$ cat src/rtl/flash_cmd_sequencer.sv
// rtl/flash_cmd_sequencer.sv - flash command sequencer for read, byte-program, sector- and chip-erase
module flash_cmd_sequencer #(
    parameter int          WE_PULSE  = 2,
    parameter int          RD_CYCLES = 3,
    parameter logic [23:0] T_BP      = 24'd20,
    parameter logic [23:0] T_SE      = 24'd1000,
    parameter logic [23:0] T_CE      = 24'd4000
) (
    input  logic       SCL,
    input  logic       Reset_n,
    input  logic       Start,
    input  logic [1:0] Op,
    input  logic       AutoIncr,
    output logic       Busy,
    output logic       Done,
    output logic       SelAddr,
    output logic       Sel5555,
    output logic       SelAAAA,
    output logic       SelHOLD,
    output logic       SelXXXX,
    output logic       IncrAddr,
    output logic [7:0] CmdByte,
    output logic       DrvUser,
    output logic       LatchData,
    output logic       CE_n,
    output logic       OE_n,
    output logic       WE_n
);

    typedef enum logic [2:0] {
        S_IDLE, S_SETUP, S_WE_LOW, S_HOLD, S_WAIT, S_READ, S_DONE
    } state_t;

    typedef enum logic [1:0] {T_5555, T_AAAA, T_ADDR} tsel_t;

    localparam logic [1:0]  OP_READ = 2'b00;
    localparam logic [1:0]  OP_PROG = 2'b01;
    localparam logic [1:0]  OP_SE   = 2'b10;
    localparam logic [23:0] WE_LAST = 24'(WE_PULSE - 1);
    localparam logic [23:0] RD_LAST = 24'(RD_CYCLES - 1);

    state_t      state_q, state_d;
    logic [1:0]  op_q, op_d;
    logic [2:0]  step_q, step_d;
    logic [23:0] cnt_q, cnt_d;

    logic [23:0] wait_len, wait_last;
    logic        last_step;
    tsel_t       tbl_sel;
    logic [7:0]  tbl_byte;
    logic        tbl_user;

    always_ff @(posedge SCL) begin
        if (!Reset_n) begin
            state_q <= S_IDLE;
            op_q    <= 2'b00;
            step_q  <= 3'd0;
            cnt_q   <= 24'd0;
        end else begin
            state_q <= state_d;
            op_q    <= op_d;
            step_q  <= step_d;
            cnt_q   <= cnt_d;
        end
    end

    // A zero wait length still spends one cycle in WAIT.
    always_comb begin
        case (op_q)
            OP_PROG: wait_len = T_BP;
            OP_SE:   wait_len = T_SE;
            default: wait_len = T_CE;
        endcase
        wait_last = (wait_len == 24'd0) ? 24'd0 : wait_len - 24'd1;
        last_step = (op_q == OP_PROG) ? (step_q == 3'd3) : (step_q == 3'd5);
    end

    always_comb begin
        tbl_sel  = T_5555;
        tbl_byte = 8'h00;
        tbl_user = 1'b0;
        case (step_q)
            3'd0: tbl_byte = 8'hAA;
            3'd1: begin tbl_sel = T_AAAA; tbl_byte = 8'h55; end
            3'd2: tbl_byte = (op_q == OP_PROG) ? 8'hA0 : 8'h80;
            3'd3: begin
                if (op_q == OP_PROG) begin
                    tbl_sel  = T_ADDR;
                    tbl_user = 1'b1;
                end else begin
                    tbl_byte = 8'hAA;
                end
            end
            3'd4: begin tbl_sel = T_AAAA; tbl_byte = 8'h55; end
            3'd5: begin
                if (op_q == OP_SE) begin
                    tbl_sel  = T_ADDR;
                    tbl_byte = 8'h30;
                end else begin
                    tbl_byte = 8'h10;
                end
            end
            default: ;
        endcase
    end

    always_comb begin
        state_d   = state_q;
        op_d      = op_q;
        step_d    = step_q;
        cnt_d     = cnt_q;
        Busy      = (state_q != S_IDLE);
        Done      = 1'b0;
        SelAddr   = 1'b0;
        Sel5555   = 1'b0;
        SelAAAA   = 1'b0;
        SelHOLD   = 1'b0;
        SelXXXX   = 1'b0;
        IncrAddr  = 1'b0;
        CmdByte   = 8'h00;
        DrvUser   = 1'b0;
        LatchData = 1'b0;
        CE_n      = 1'b1;
        OE_n      = 1'b1;
        WE_n      = 1'b1;

        case (state_q)
            S_IDLE: begin
                SelXXXX = 1'b1;
                if (Start) begin
                    op_d    = Op;
                    step_d  = 3'd0;
                    cnt_d   = 24'd0;
                    state_d = (Op == OP_READ) ? S_READ : S_SETUP;
                end
            end
            S_SETUP, S_WE_LOW, S_HOLD: begin
                SelAddr = (tbl_sel == T_ADDR);
                Sel5555 = (tbl_sel == T_5555);
                SelAAAA = (tbl_sel == T_AAAA);
                CmdByte = tbl_byte;
                DrvUser = tbl_user;
                CE_n    = 1'b0;
                if (state_q == S_SETUP) begin
                    cnt_d   = 24'd0;
                    state_d = S_WE_LOW;
                end else if (state_q == S_WE_LOW) begin
                    WE_n = 1'b0;
                    if (cnt_q == WE_LAST) begin
                        state_d = S_HOLD;
                    end else begin
                        cnt_d = cnt_q + 24'd1;
                    end
                end else if (last_step) begin
                    cnt_d   = 24'd0;
                    state_d = S_WAIT;
                end else begin
                    step_d  = step_q + 3'd1;
                    state_d = S_SETUP;
                end
            end
            S_WAIT: begin
                SelHOLD = 1'b1;
                if (cnt_q == wait_last) begin
                    state_d = S_DONE;
                end else begin
                    cnt_d = cnt_q + 24'd1;
                end
            end
            S_READ: begin
                SelAddr = 1'b1;
                CE_n    = 1'b0;
                OE_n    = 1'b0;
                if (cnt_q == RD_LAST) begin
                    LatchData = 1'b1;
                    state_d   = S_DONE;
                end else begin
                    cnt_d = cnt_q + 24'd1;
                end
            end
            S_DONE: begin
                Done     = 1'b1;
                SelXXXX  = 1'b1;
                IncrAddr = AutoIncr && (op_q == OP_READ || op_q == OP_PROG);
                state_d  = S_IDLE;
            end
            default: begin
                SelXXXX = 1'b1;
                state_d = S_IDLE;
            end
        endcase
    end

endmodule

$ cat config.mk
export PLATFORM = asap7
export DESIGN_NAME = flash_cmd_sequencer
export DESIGN_NICKNAME = d
export VERILOG_FILES = /design/src/rtl/flash_cmd_sequencer.sv
export SDC_FILE = /design/constraint.sdc
export NUM_CORES = 1
export LEC_CHECK = 0
export ABC_AREA = 1
export BUFFER_PORTS_ARGS = -buffer_cell BUFx2_ASAP7_75t_R
export CAP_MARGIN = 20
export CELL_PAD_IN_SITES_DETAIL_PLACEMENT = 0
export CELL_PAD_IN_SITES_GLOBAL_PLACEMENT = 1
export CORE_MARGIN = 0.5
export CORE_UTILIZATION = 35
export CORNER = BC
export CTS_BUF_LIST = BUFx2_ASAP7_75t_R
export CTS_CLUSTER_DIAMETER = 50
export DETAILED_ROUTE_END_ITERATION = 10
export PLACE_DENSITY = 0.72
export REMOVE_ABC_BUFFERS = 1
export SLEW_MARGIN = 0
export SYNTH_ARGS = -nofsm -noshare
export SYNTH_HDL_FRONTEND = slang
export SYNTH_SLANG_ARGS = --single-unit
export TNS_END_PERCENT = 5
$ cat constraint.sdc
# times in ps, capacitances in fF
create_clock -name SCL -period 480 [get_ports SCL]
set_input_delay 72 -clock SCL [delete_from_list [all_inputs] [get_ports SCL]]
set_output_delay 72 -clock SCL [all_outputs]
set_load 2 [all_outputs]
==> flow_metrics.py, run 1 <==
metrics = {
    "die": {
        "dieWidth_um": 12.69,
        "rows": 43,
        "floorplan.initialDensity_pct": 35.49,
        "io_pins": 27,
        "dieArea_um2": 161.0,
        "core_um2": 134.8,
        "die_h_um": 12.69,
    },
    "sta": {
        "fin_crit_sh_pct": 65.08,
        "post-route-min-period_ps": 312.4,
        "grt_setup_unrepaired": "no",
        "slew_headroom_pct": 36.86,
        "finalSetupViolCount": 0,
        "maxSlewViolCount": 0,
        "fmax_ghz": 3.201,
        "tightestPinTransition_ps": 202.1,
        "final-hold-violation-count": 0,
        "finalClockSkew_ps": 4.181,
        "fin_tns_setup_ps": 0,
    },
    "synthesis": {
        "avgSynthCellArea_um2": 0.1175,
        "syn_area_um2": 47.84,
        "ys_ff_latch": 32,
        "yosysWarnings": 1,
        "ys_seq_area_share_pct": 19.51,
        "syn_inst": 407,
        "ys_async_sr_fraction_pct": 0,
        "ys.flop_type": "DFFHQNx1",
        "yosysUniqueCellTypes": 35,
    },
    "finish": {
        "fillers": 677,
        "antenna-diode-count": 0,
        "fin_cells": 500,
        "syn_to_final_growth_pct": 3.871,
        "final_cell_mix": "NAND2x1, NOR2x1, INVx1",
        "fin_util_pct": 36.86,
        "drive_gt1_share_pct": 20.53,
        "layout_commonest_cell": "NAND2x1",
        "finalNetCount": 419,
    },
    "place": {
        "place_hpwl_um": 650.6,
        "dp.cells": 492,
        "gp_congestion": 0.5334,
        "port_buffers": 26,
    },
    "power": {
        "switching_power_mw": 0.2276,
        "comb_power_share_pct": 57.6,
        "seqPwrFrac_pct": 29.9,
        "clkPwrFrac_pct": 12.5,
        "peakVddDrop_mv": 2.460,
        "leakagePower_nw": 29.41,
        "p_per_area_nw_per_um2": 8902,
        "intPower_mw": 0.2147,
        "switching_share_pct": 51.45,
    },
    "global_route": {
        "grt_start_max_net_pins": 25,
        "grt_overflow": 0,
        "gr-usage-all-layers_pct": 6.740,
        "grt_pass1_vias": 3026,
        "grt_pass1_wl_mm": 1.422,
    },
    "routing": {
        "ant_nets": 0,
        "m3_length_um": 413,
        "wl_um": 844,
        "wl_m2_um": 379,
        "routed_via_density": 6.376,
        "drc": 0,
        "vias": 3188,
        "drtIter0Drc": 58,
        "wl_m4_um": 42,
        "routedWlPerCell_um": 1.688,
        "first_pass_iters": 3,
    },
    "status": {
        "status": "completed",
    },
    "worst_setup_path": {
        "r2r_end": "cnt_q[1]$_SDFFE_PN0P_",
        "r2r_cells": 8,
        "end_kind": "primary output",
        "crit_fanout": 11,
        "r2r_start": "op_q[1]$_SDFFE_PN0P_",
        "criticalPathCategory": "reg -> out",
        "arrival_ps": 240,
        "ff2ff_setup_slack_ps": 189,
        "setup.worst_path.start_class": "flop",
        "cp.required_ps": 408,
    },
    "cts": {
        "cts.htree.levels": 2,
        "cts_tree": "built",
        "numCtsBuffers": 5,
        "clockBufferDepth": 2,
        "cts_root_buf": "BUFx2",
        "cts_resized": 0,
        "cts_setup_buffers": 0,
        "clock_sink_count": 32,
        "clkLatencyLatePin_ps": 40,
        "path_clk_slew_ps": 26,
        "ctsHoldBuffers": 0,
    },
    "job": {
        "maxCapViolations": 0,
    },
    "min_path": {
        "holdPathStages": 2,
        "min_to": "op_q[1]$_SDFFE_PN0P_",
        "min_from": "Op[1]",
        "hold_class": "in -> reg",
    },
}
worst max-delay path by stage:
| stage | from | end | depth (start not counted) |
|---|---|---|---|
| floorplan | state_q[1]$_SDFFE_PN0P_ | CmdByte[7] | 5 |
| global placement | op_q[1]$_SDFFE_PN0P_ | cnt_q[13]$_SDFFE_PN0P_ | 8 |
| detailed placement | op_q[1]$_SDFFE_PN0P_ | cnt_q[13]$_SDFFE_PN0P_ | 8 |
| CTS | state_q[1]$_SDFFE_PN0P_ | CmdByte[7] | 6 |
| global route | state_q[1]$_SDFFE_PN0P_ | CmdByte[7] | 6 |
| finish | state_q[1]$_SDFFE_PN0P_ | CmdByte[7] | 6 |
Yosys cell counts (all sizes together), types with 2 or more instances:
master / instances / share of area (%)
BUF: 28 / 6.6
INV: 49 / 4.8
OA211: 2 / 0.49
OA21: 5 / 1.1
XOR2: 6 / 2.0
XNOR2: 2 / 0.67
AND2: 11 / 2.0
NAND3: 25 / 9.2
DFFHQN: 32 / 20
AO21: 15 / 2.7
NOR3: 5 / 2.0
AOI21: 43 / 10
AND4: 2 / 0.43
AND3: 16 / 2.9
NAND2: 63 / 12
OR4: 7 / 1.5
OAI21: 38 / 9.3
NOR2: 54 / 11
cell families (layout without fill, tap and decap cells):
| family | Yosys count | count (layout) | share of synthesized area, % |
|---|---|---|---|
| AOI/OAI and AO/OA | 106 | 106 | 25.02 |
| buffers and inverters | 77 | 84 | 11.46 |
| DFF | 32 | 32 | 19.51 |
| and+or+nand+nor | 184 | 184 | 41.30 |
| xor gates and xnor gates | 8 | 8 | 2.713 |
layer usage:
layer / global-route usage [%] / vias to the layer above / share of wire (%)
M6: 0 / 0 / 0
M4: 1.781 / 8 / 5.0
M3: 13.36 / 96 / 49
M2: 16.17 / 1760 / 45
M5: 1.319 / 0 / 1.1
M7: 0 / - / 0
M1: - / 1324 / -
flip-flops by register name, indices dropped and copies added (netlist names):
signal / cells
state_q: 3
step_q: 3
cnt_q: 24
op_q: 2
area by class of cell:
type,count,area (µm²),share of cell area (%)
Clock inverter,3,0.1750,0.3521
Inverter,49,2.304,4.636
Sequential cell,32,9.331,18.78
Clock buffer,5,0.3645,0.7336
Timing Repair Buffer,27,1.983,3.991
Tap cell,86,2.508,5.047
Multi-Input combinational cell,298,33.02,66.46
worst max-delay path, cell delays in order, from the launching register on:
cell,delay [ps]
DFFHQNx1,69
AND2x2,27
NOR2x1,20
INVx1,30
NOR2x1,19
AO21x1,18
BUFx2,15
power groups by stage:
stage | clock network [mW] | registers (mW) | logic [mW]
after detailed placement | 0 | 0.137 | 0.256
after global routing | 0.0601 | 0.134 | 0.268
after global placement | 0 | 0.136 | 0.255
after CTS | 0.0568 | 0.132 | 0.257
after floorplan | 0 | 0.135 | 0.215
final | 0.0552 | 0.132 | 0.255
per-stage QoR:
step	total power, mW	setup slack [ps]	hold WS [ps]	instance area (µm²)
after floorplan	0.3494	228.1	50.03	44.66
after global placement	0.3919	203.7	52.03	49.15
after detailed placement	0.3927	202.2	53.37	49.15
after CTS	0.4461	167.0	50.86	49.69
after global routing	0.4616	156.9	49.69	49.69
final	0.4423	167.6	52.21	49.69
Note: power is estimated with default switching activity, not from simulation.
==> inputs of run 2 (changes only) <==
--- a/config.mk
+++ b/config.mk
@@ -16,7 +16,7 @@
 export CTS_BUF_LIST = BUFx2_ASAP7_75t_R
 export CTS_CLUSTER_DIAMETER = 50
 export DETAILED_ROUTE_END_ITERATION = 10
-export PLACE_DENSITY = 0.72
+export PLACE_DENSITY = 0.74
 export REMOVE_ABC_BUFFERS = 1
 export SLEW_MARGIN = 0
 export SYNTH_ARGS = -nofsm -noshare
==> constraint.sdc (replaced) <==
# times in ps, capacitances in fF
create_clock -name SCL -period 250 [get_ports SCL]
set_input_delay 37.5 -clock SCL [delete_from_list [all_inputs] [get_ports SCL]]
set_output_delay 37.5 -clock SCL [all_outputs]
set_load 2 [all_outputs]
==> run 2 against run 1 <==
Compared with the run above:
- clock skew is 0.16 ps lower
- non-clock buffer count is 15 higher
- global-route usage hardly changed
- cell count is 3.0% higher
- worst setup slack worse by 160 ps
- critical path type unchanged
- largest power group unchanged
==> flow_metrics.py, run 2 (synthesized netlist as in run 1, its figures left out) <==
metrics = {
    "finish": {
        "reg_top3": "cnt_q (24), state_q (3), step_q (3)",
        "final_cell_mix": "NAND2x1, NOR2x1, INVx1, AOI21x1, OAI21x1",
        "design_area_um2": 51.31,
        "antenna-diode-count": 0,
        "fin_cells": 515,
        "fin_util_pct": 38.06,
        "syn_to_final_growth_pct": 7.254,
        "largest_reg_flops": 24,
        "largest-register": "cnt_q",
        "finalNetCount": 434,
        "layout_commonest_cell": "NAND2x1",
        "drive_gt1_share_pct": 24.71,
    },
    "global_route": {
        "gr-usage-all-layers_pct": 6.705,
        "busiest_layer": "M2",
        "grtUsagem3_pct": 14.24,
        "grt_pass1_wl_mm": 1.427,
        "grt_pass1_vias": 3166,
        "grt_start_max_net_pins": 27,
        "use_m2_pct": 15.53,
        "grt_use_m4_pct": 1.360,
        "grt_overflow": 0,
    },
    "worst_setup_path": {
        "ff2ff_setup_slack_ps": 13,
        "crit_fanout": 6,
        "cp.required_ps": 213,
        "r2r_end": "cnt_q[10]$_SDFFE_PN0P_",
        "arrival_ps": 205,
        "end_kind": "primary output",
        "r2r_cells": 9,
        "criticalPathCategory": "reg -> out",
        "setup.worst_path.start_class": "flop",
        "r2r_start": "op_q[0]$_SDFFE_PN0P_",
    },
    "power": {
        "total_power_mw": 0.8775,
        "peakVddDrop_mv": 5.481,
        "clkPwrFrac_pct": 11.8,
        "p_per_area_nw_per_um2": 17100,
        "switching_share_pct": 50.45,
        "switching_power_mw": 0.4427,
        "seqPwrFrac_pct": 28.2,
        "comb_power_share_pct": 60.0,
        "intPower_mw": 0.4348,
        "leakagePower_nw": 31.65,
    },
    "place": {
        "place_hpwl_um": 659.8,
        "pre_cts_ws_ps": 15.38,
        "dp.cells": 507,
        "placed_cell_area_um2": 50.64,
        "gp_congestion": 0.5210,
        "port_buffers": 26,
    },
    "sta": {
        "tightestPinTransition_ps": 107.9,
        "finalSetupViolCount": 0,
        "grt_setup_unrepaired": "no",
        "fin_tns_setup_ps": 0,
        "maxSlewViolCount": 0,
        "final-hold-violation-count": 0,
        "fin_crit_sh_pct": 96.87,
        "fmax_ghz": 4.129,
        "finalClockSkew_ps": 4.024,
        "layout_setup_ws_ps": 7.823,
        "post-route-min-period_ps": 242.2,
        "slew_headroom_pct": 66.28,
        "worst_hold_slack_ps": 19.28,
    },
    "cts": {
        "clkLatencyLatePin_ps": 39,
        "cts_setup_buffers": 0,
        "clockBufferDepth": 2,
        "cts.htree.levels": 2,
        "clock_sink_count": 32,
        "path_clk_slew_ps": 24,
        "cts_tree": "built",
        "ctsHoldBuffers": 0,
        "numCtsBuffers": 5,
        "cts_resized": 1,
        "cts_root_buf": "BUFx2",
    },
    "min_path": {
        "holdPathStages": 2,
        "min_from": "Op[0]",
        "min_to": "op_q[0]$_SDFFE_PN0P_",
        "hold_class": "in -> reg",
    },
    "routing": {
        "routed_via_density": 6.208,
        "first_pass_iters": 4,
        "drtIter0Drc": 64,
        "ant_nets": 0,
        "vias": 3197,
        "drc": 0,
        "wl_um": 844,
        "routedWlPerCell_um": 1.639,
    },
    "die": {
        "floorplan.initialDensity_pct": 35.49,
        "dieArea_um2": 161.0,
        "io_pins": 27,
        "die_h_um": 12.69,
        "core_um2": 134.8,
        "rows": 43,
        "dieWidth_um": 12.69,
    },
    "status": {
        "status": "completed",
    },
    "job": {
        "maxCapViolations": 0,
    },
}
-- run 2: cell types whose count changed in the layout (fill, tap and decap cells not counted) --
cell | previous run | this run
NAND2x1 | 58 | 57
DFFHQNx2 | 0 | 4
NAND2x2 | 5 | 6
INVx1 | 44 | 43
INVx2 | 5 | 6
BUFx6f | 0 | 3
BUFx3 | 1 | 13
DFFHQNx1 | 32 | 28
-- run 2: worst max-delay path by stage --
| stage | from | to | slack, ps | depth (start not counted) |
|---|---|---|---|---|
| CTS | op_q[1]$_SDFFE_PN0P_ | CmdByte[7] | 2 | 6 |
| global placement | op_q[1]$_SDFFE_PN0P_ | cnt_q[11]$_SDFFE_PN0P_ | 19 | 9 |
| floorplan | op_q[1]$_SDFFE_PN0P_ | cnt_q[12]$_SDFFE_PN0P_ | 4 | 8 |
| detailed placement | op_q[1]$_SDFFE_PN0P_ | cnt_q[11]$_SDFFE_PN0P_ | 15 | 9 |
| global route | cnt_q[17]$_SDFFE_PN0P_ | LatchData | 0.7 | 7 |
| finish | op_q[0]$_SDFFE_PN0P_ | CmdByte[7] | 8 | 5 |
-- run 2: worst max-delay path, stage by stage (launching register included) --
cell      delay, ps
DFFHQNx1         68
NOR2x2           29
OA22x2           30
NOR2x1           11
AO21x1           13
BUFx2            15
-- run 2: area by class of cell --
cell class | count | area, µm²
tap | 86 | 2.508
clock buffer | 5 | 0.3645
multi-input combinational | 298 | 33.08
sequential | 32 | 9.390
fill | 683 | 83.49
inverter | 49 | 2.318
timing repair buffer | 42 | 3.470
clock inverter | 3 | 0.1750
-- run 2: layer usage --
metal	up-vias	wire length, µm
M3	105	429
M1	1354	-
M6	0	0
M5	0	7
M2	1728	362
M4	10	45
M7	-	0
-- run 2: power groups by stage --
stage | Clock, mW | Combinational (mW) | Sequential, mW
2_1_floorplan | 0 | 0.412 | 0.259
3_3_place_gp | 0 | 0.528 | 0.254
3_5_place_dp | 0 | 0.528 | 0.255
4_1_cts | 0.106 | 0.530 | 0.247
5_1_grt | 0.111 | 0.553 | 0.249
6_report | 0.104 | 0.526 | 0.247
==> inputs of run 3 (changes only) <==
--- a/config.mk
+++ b/config.mk
@@ -18,6 +18,7 @@
 export DETAILED_ROUTE_END_ITERATION = 10
 export PLACE_DENSITY = 0.74
 export REMOVE_ABC_BUFFERS = 1
+export SETUP_SLACK_MARGIN = 15.0
 export SLEW_MARGIN = 0
 export SYNTH_ARGS = -nofsm -noshare
 export SYNTH_HDL_FRONTEND = slang
==> run 3 against run 2 <==
Compared with the run above:
- fmax is 5.8% higher
- die area stayed put
- combinational power is 4.4% higher
- critical path type unchanged
- hold slack better by 1.3 ps
- utilization is 2.2 points higher
- cell count is 6.0% higher
- register-to-register slack better by 8 ps
- largest cell class unchanged
- clock power hardly changed
- sequential share of layout area is 0.67 points lower
==> flow_metrics.py, run 3 (synthesized netlist as in run 1, its figures left out) <==
metrics = {
    "sta": {
        "fin_crit_sh_pct": 91.60,
        "finalSetupViolCount": 0,
        "slew_headroom_pct": 67.85,
        "tightestPinTransition_ps": 102.9,
        "grt_setup_unrepaired": "yes",
        "post-route-min-period_ps": 229.0,
        "worst_hold_slack_ps": 20.59,
        "final-hold-violation-count": 0,
        "fin_tns_setup_ps": 0,
        "fmax_ghz": 4.367,
        "maxSlewViolCount": 0,
        "finalClockSkew_ps": 3.964,
    },
    "global_route": {
        "grt_overflow": 0,
        "grt_pass1_vias": 3193,
        "gr-usage-all-layers_pct": 6.797,
        "grt_start_max_net_pins": 27,
        "grt_pass1_wl_mm": 1.447,
    },
    "worst_setup_path": {
        "crit_cells": 6,
        "r2r_end": "cnt_q[10]$_SDFFE_PN0P_",
        "crit_chain": "INVx5 > NAND2x2 > NOR2x2 > NOR2x1 > AND3x1 > BUFx2",
        "crit_fanout": 6,
        "cp_top_family": "simple AND/OR/NAND/NOR gates",
        "slowest_stage": "DFFHQNx2",
        "max_stage_delay_ps": 61,
        "startpoint": "op_q[0]$_SDFFE_PN0P_",
        "end_kind": "primary output",
        "cp.required_ps": 213,
        "r2r_cells": 9,
        "r2r_start": "op_q[1]$_SDFFE_PN0P_",
        "ff2ff_setup_slack_ps": 21,
        "arrival_ps": 192,
        "criticalPathCategory": "reg -> out",
        "setup.worst_path.start_class": "flop",
        "path_buf_inv": 2,
    },
    "place": {
        "placed_cell_area_um2": 50.64,
        "place_hpwl_um": 659.8,
        "gp_congestion": 0.5210,
        "port_buffers": 26,
    },
    "cts": {
        "cts_tree": "built",
        "clockBufferDepth": 2,
        "clock_sink_count": 32,
        "clkLatencyLatePin_ps": 39,
        "path_clk_slew_ps": 24,
        "cts.htree.levels": 2,
        "ctsHoldBuffers": 0,
        "cts_root_buf": "BUFx2",
        "numCtsBuffers": 5,
    },
    "min_path": {
        "min_to": "op_q[1]$_SDFFE_PN0P_",
        "min_from": "Op[1]",
        "hold_class": "in -> reg",
        "holdPathStages": 2,
    },
    "finish": {
        "largest-register": "cnt_q",
        "drive_gt1_share_pct": 33.04,
        "final_cell_mix": "NAND2x1, NOR2x1, AOI21x1, BUFx3, INVx1",
        "antenna-diode-count": 0,
        "layout_commonest_cell": "NAND2x1",
        "largest_reg_flops": 24,
        "finalNetCount": 465,
        "design_area_um2": 54.34,
        "fillers": 678,
        "reg_top3": "cnt_q (24), state_q (3), step_q (3)",
        "fin_util_pct": 40.31,
        "syn_to_final_growth_pct": 13.59,
    },
    "die": {
        "core_um2": 134.8,
        "dieArea_um2": 161.0,
        "io_pins": 27,
        "rows": 43,
        "floorplan.initialDensity_pct": 35.49,
        "die_h_um": 12.69,
        "dieWidth_um": 12.69,
    },
    "routing": {
        "routed_via_density": 6.147,
        "ant_nets": 0,
        "drtIter0Drc": 78,
        "wl_m4_um": 49,
        "m3_length_um": 457,
        "vias": 3356,
        "first_pass_iters": 3,
        "drc": 0,
        "routedWlPerCell_um": 1.614,
        "wl_m2_um": 366,
        "wl_um": 881,
    },
    "power": {
        "leakagePower_nw": 36.83,
        "peakVddDrop_mv": 5.093,
        "p_per_area_nw_per_um2": 16500,
    },
    "status": {
        "status": "completed",
    },
    "job": {
        "maxCapViolations": 0,
    },
}
==> run 3: cell types whose count changed in the layout (fill, tap and decap cells not counted) <==
| cell | change |
|---|---|
| DFFHQNx2 | +13 |
| INVx1 | -1 |
| NAND2x1 | -1 |
| NAND2x2 | +1 |
| DFFHQNx1 | -13 |
| BUFx6f | +1 |
| BUFx3 | +30 |
| INVx2 | +1 |
==> run 3: what timing repair did <==
action	CTS	global route
endpoints found under the setup margin	18	10
endpoints found under the hold margin	0	0
pin swaps	0	3
gates cloned	0	0
setup buffers	7	24
gates resized for setup	11	10
==> run 3: how the worst max path moves through the flow <==
| stage | slack [ps] | end |
|---|---|---|
| 6_report | 21 | Sel5555 |
| 5_1_grt | 13 | Sel5555 |
| 3_3_place_gp | 19 | cnt_q[11]$_SDFFE_PN0P_ |
| 2_1_floorplan | 4 | cnt_q[12]$_SDFFE_PN0P_ |
| 4_1_cts | 12 | LatchData |
| 3_5_place_dp | 15 | cnt_q[11]$_SDFFE_PN0P_ |
==> run 3: cell type report <==
cell class / instances / area, µm² / area share (%)
inverters: 49 / 2.333 / 4.293
flip-flops and latches: 32 / 9.579 / 17.63
clock inverters: 3 / 0.1750 / 0.3220
multi-input cells: 298 / 33.14 / 60.99
well taps: 86 / 2.508 / 4.615
repair buffers: 73 / 6.240 / 11.48
clock buffers: 5 / 0.3645 / 0.6708
==> run 3: per-stage QoR <==
stage	power [mW]	cells	setup slack, ps
2_1_floorplan	0.6708	379	3.739
3_3_place_gp	0.7823	507	19.14
3_5_place_dp	0.7822	507	15.38
4_1_cts	0.8906	522	12.46
5_1_grt	0.9309	546	12.69
6_report	0.8965	546	21.00
==> run 3: power by group <==
group	internal [mW]	switching, mW
logic	0.198	0.350
clock network	0.0310	0.0725
registers	0.220	0.0244
==> run 3: routing by layer <==
metal  global-route usage, %  vias to the layer above  share of wire (%)
M7                         0                        -                  0
M6                         0                        0                  0
M5                     1.086                        0               0.79
M4                     1.360                       10                5.6
M3                     14.48                      107                 52
M2                     15.71                     1823                 42
M1                         -                     1416                  -
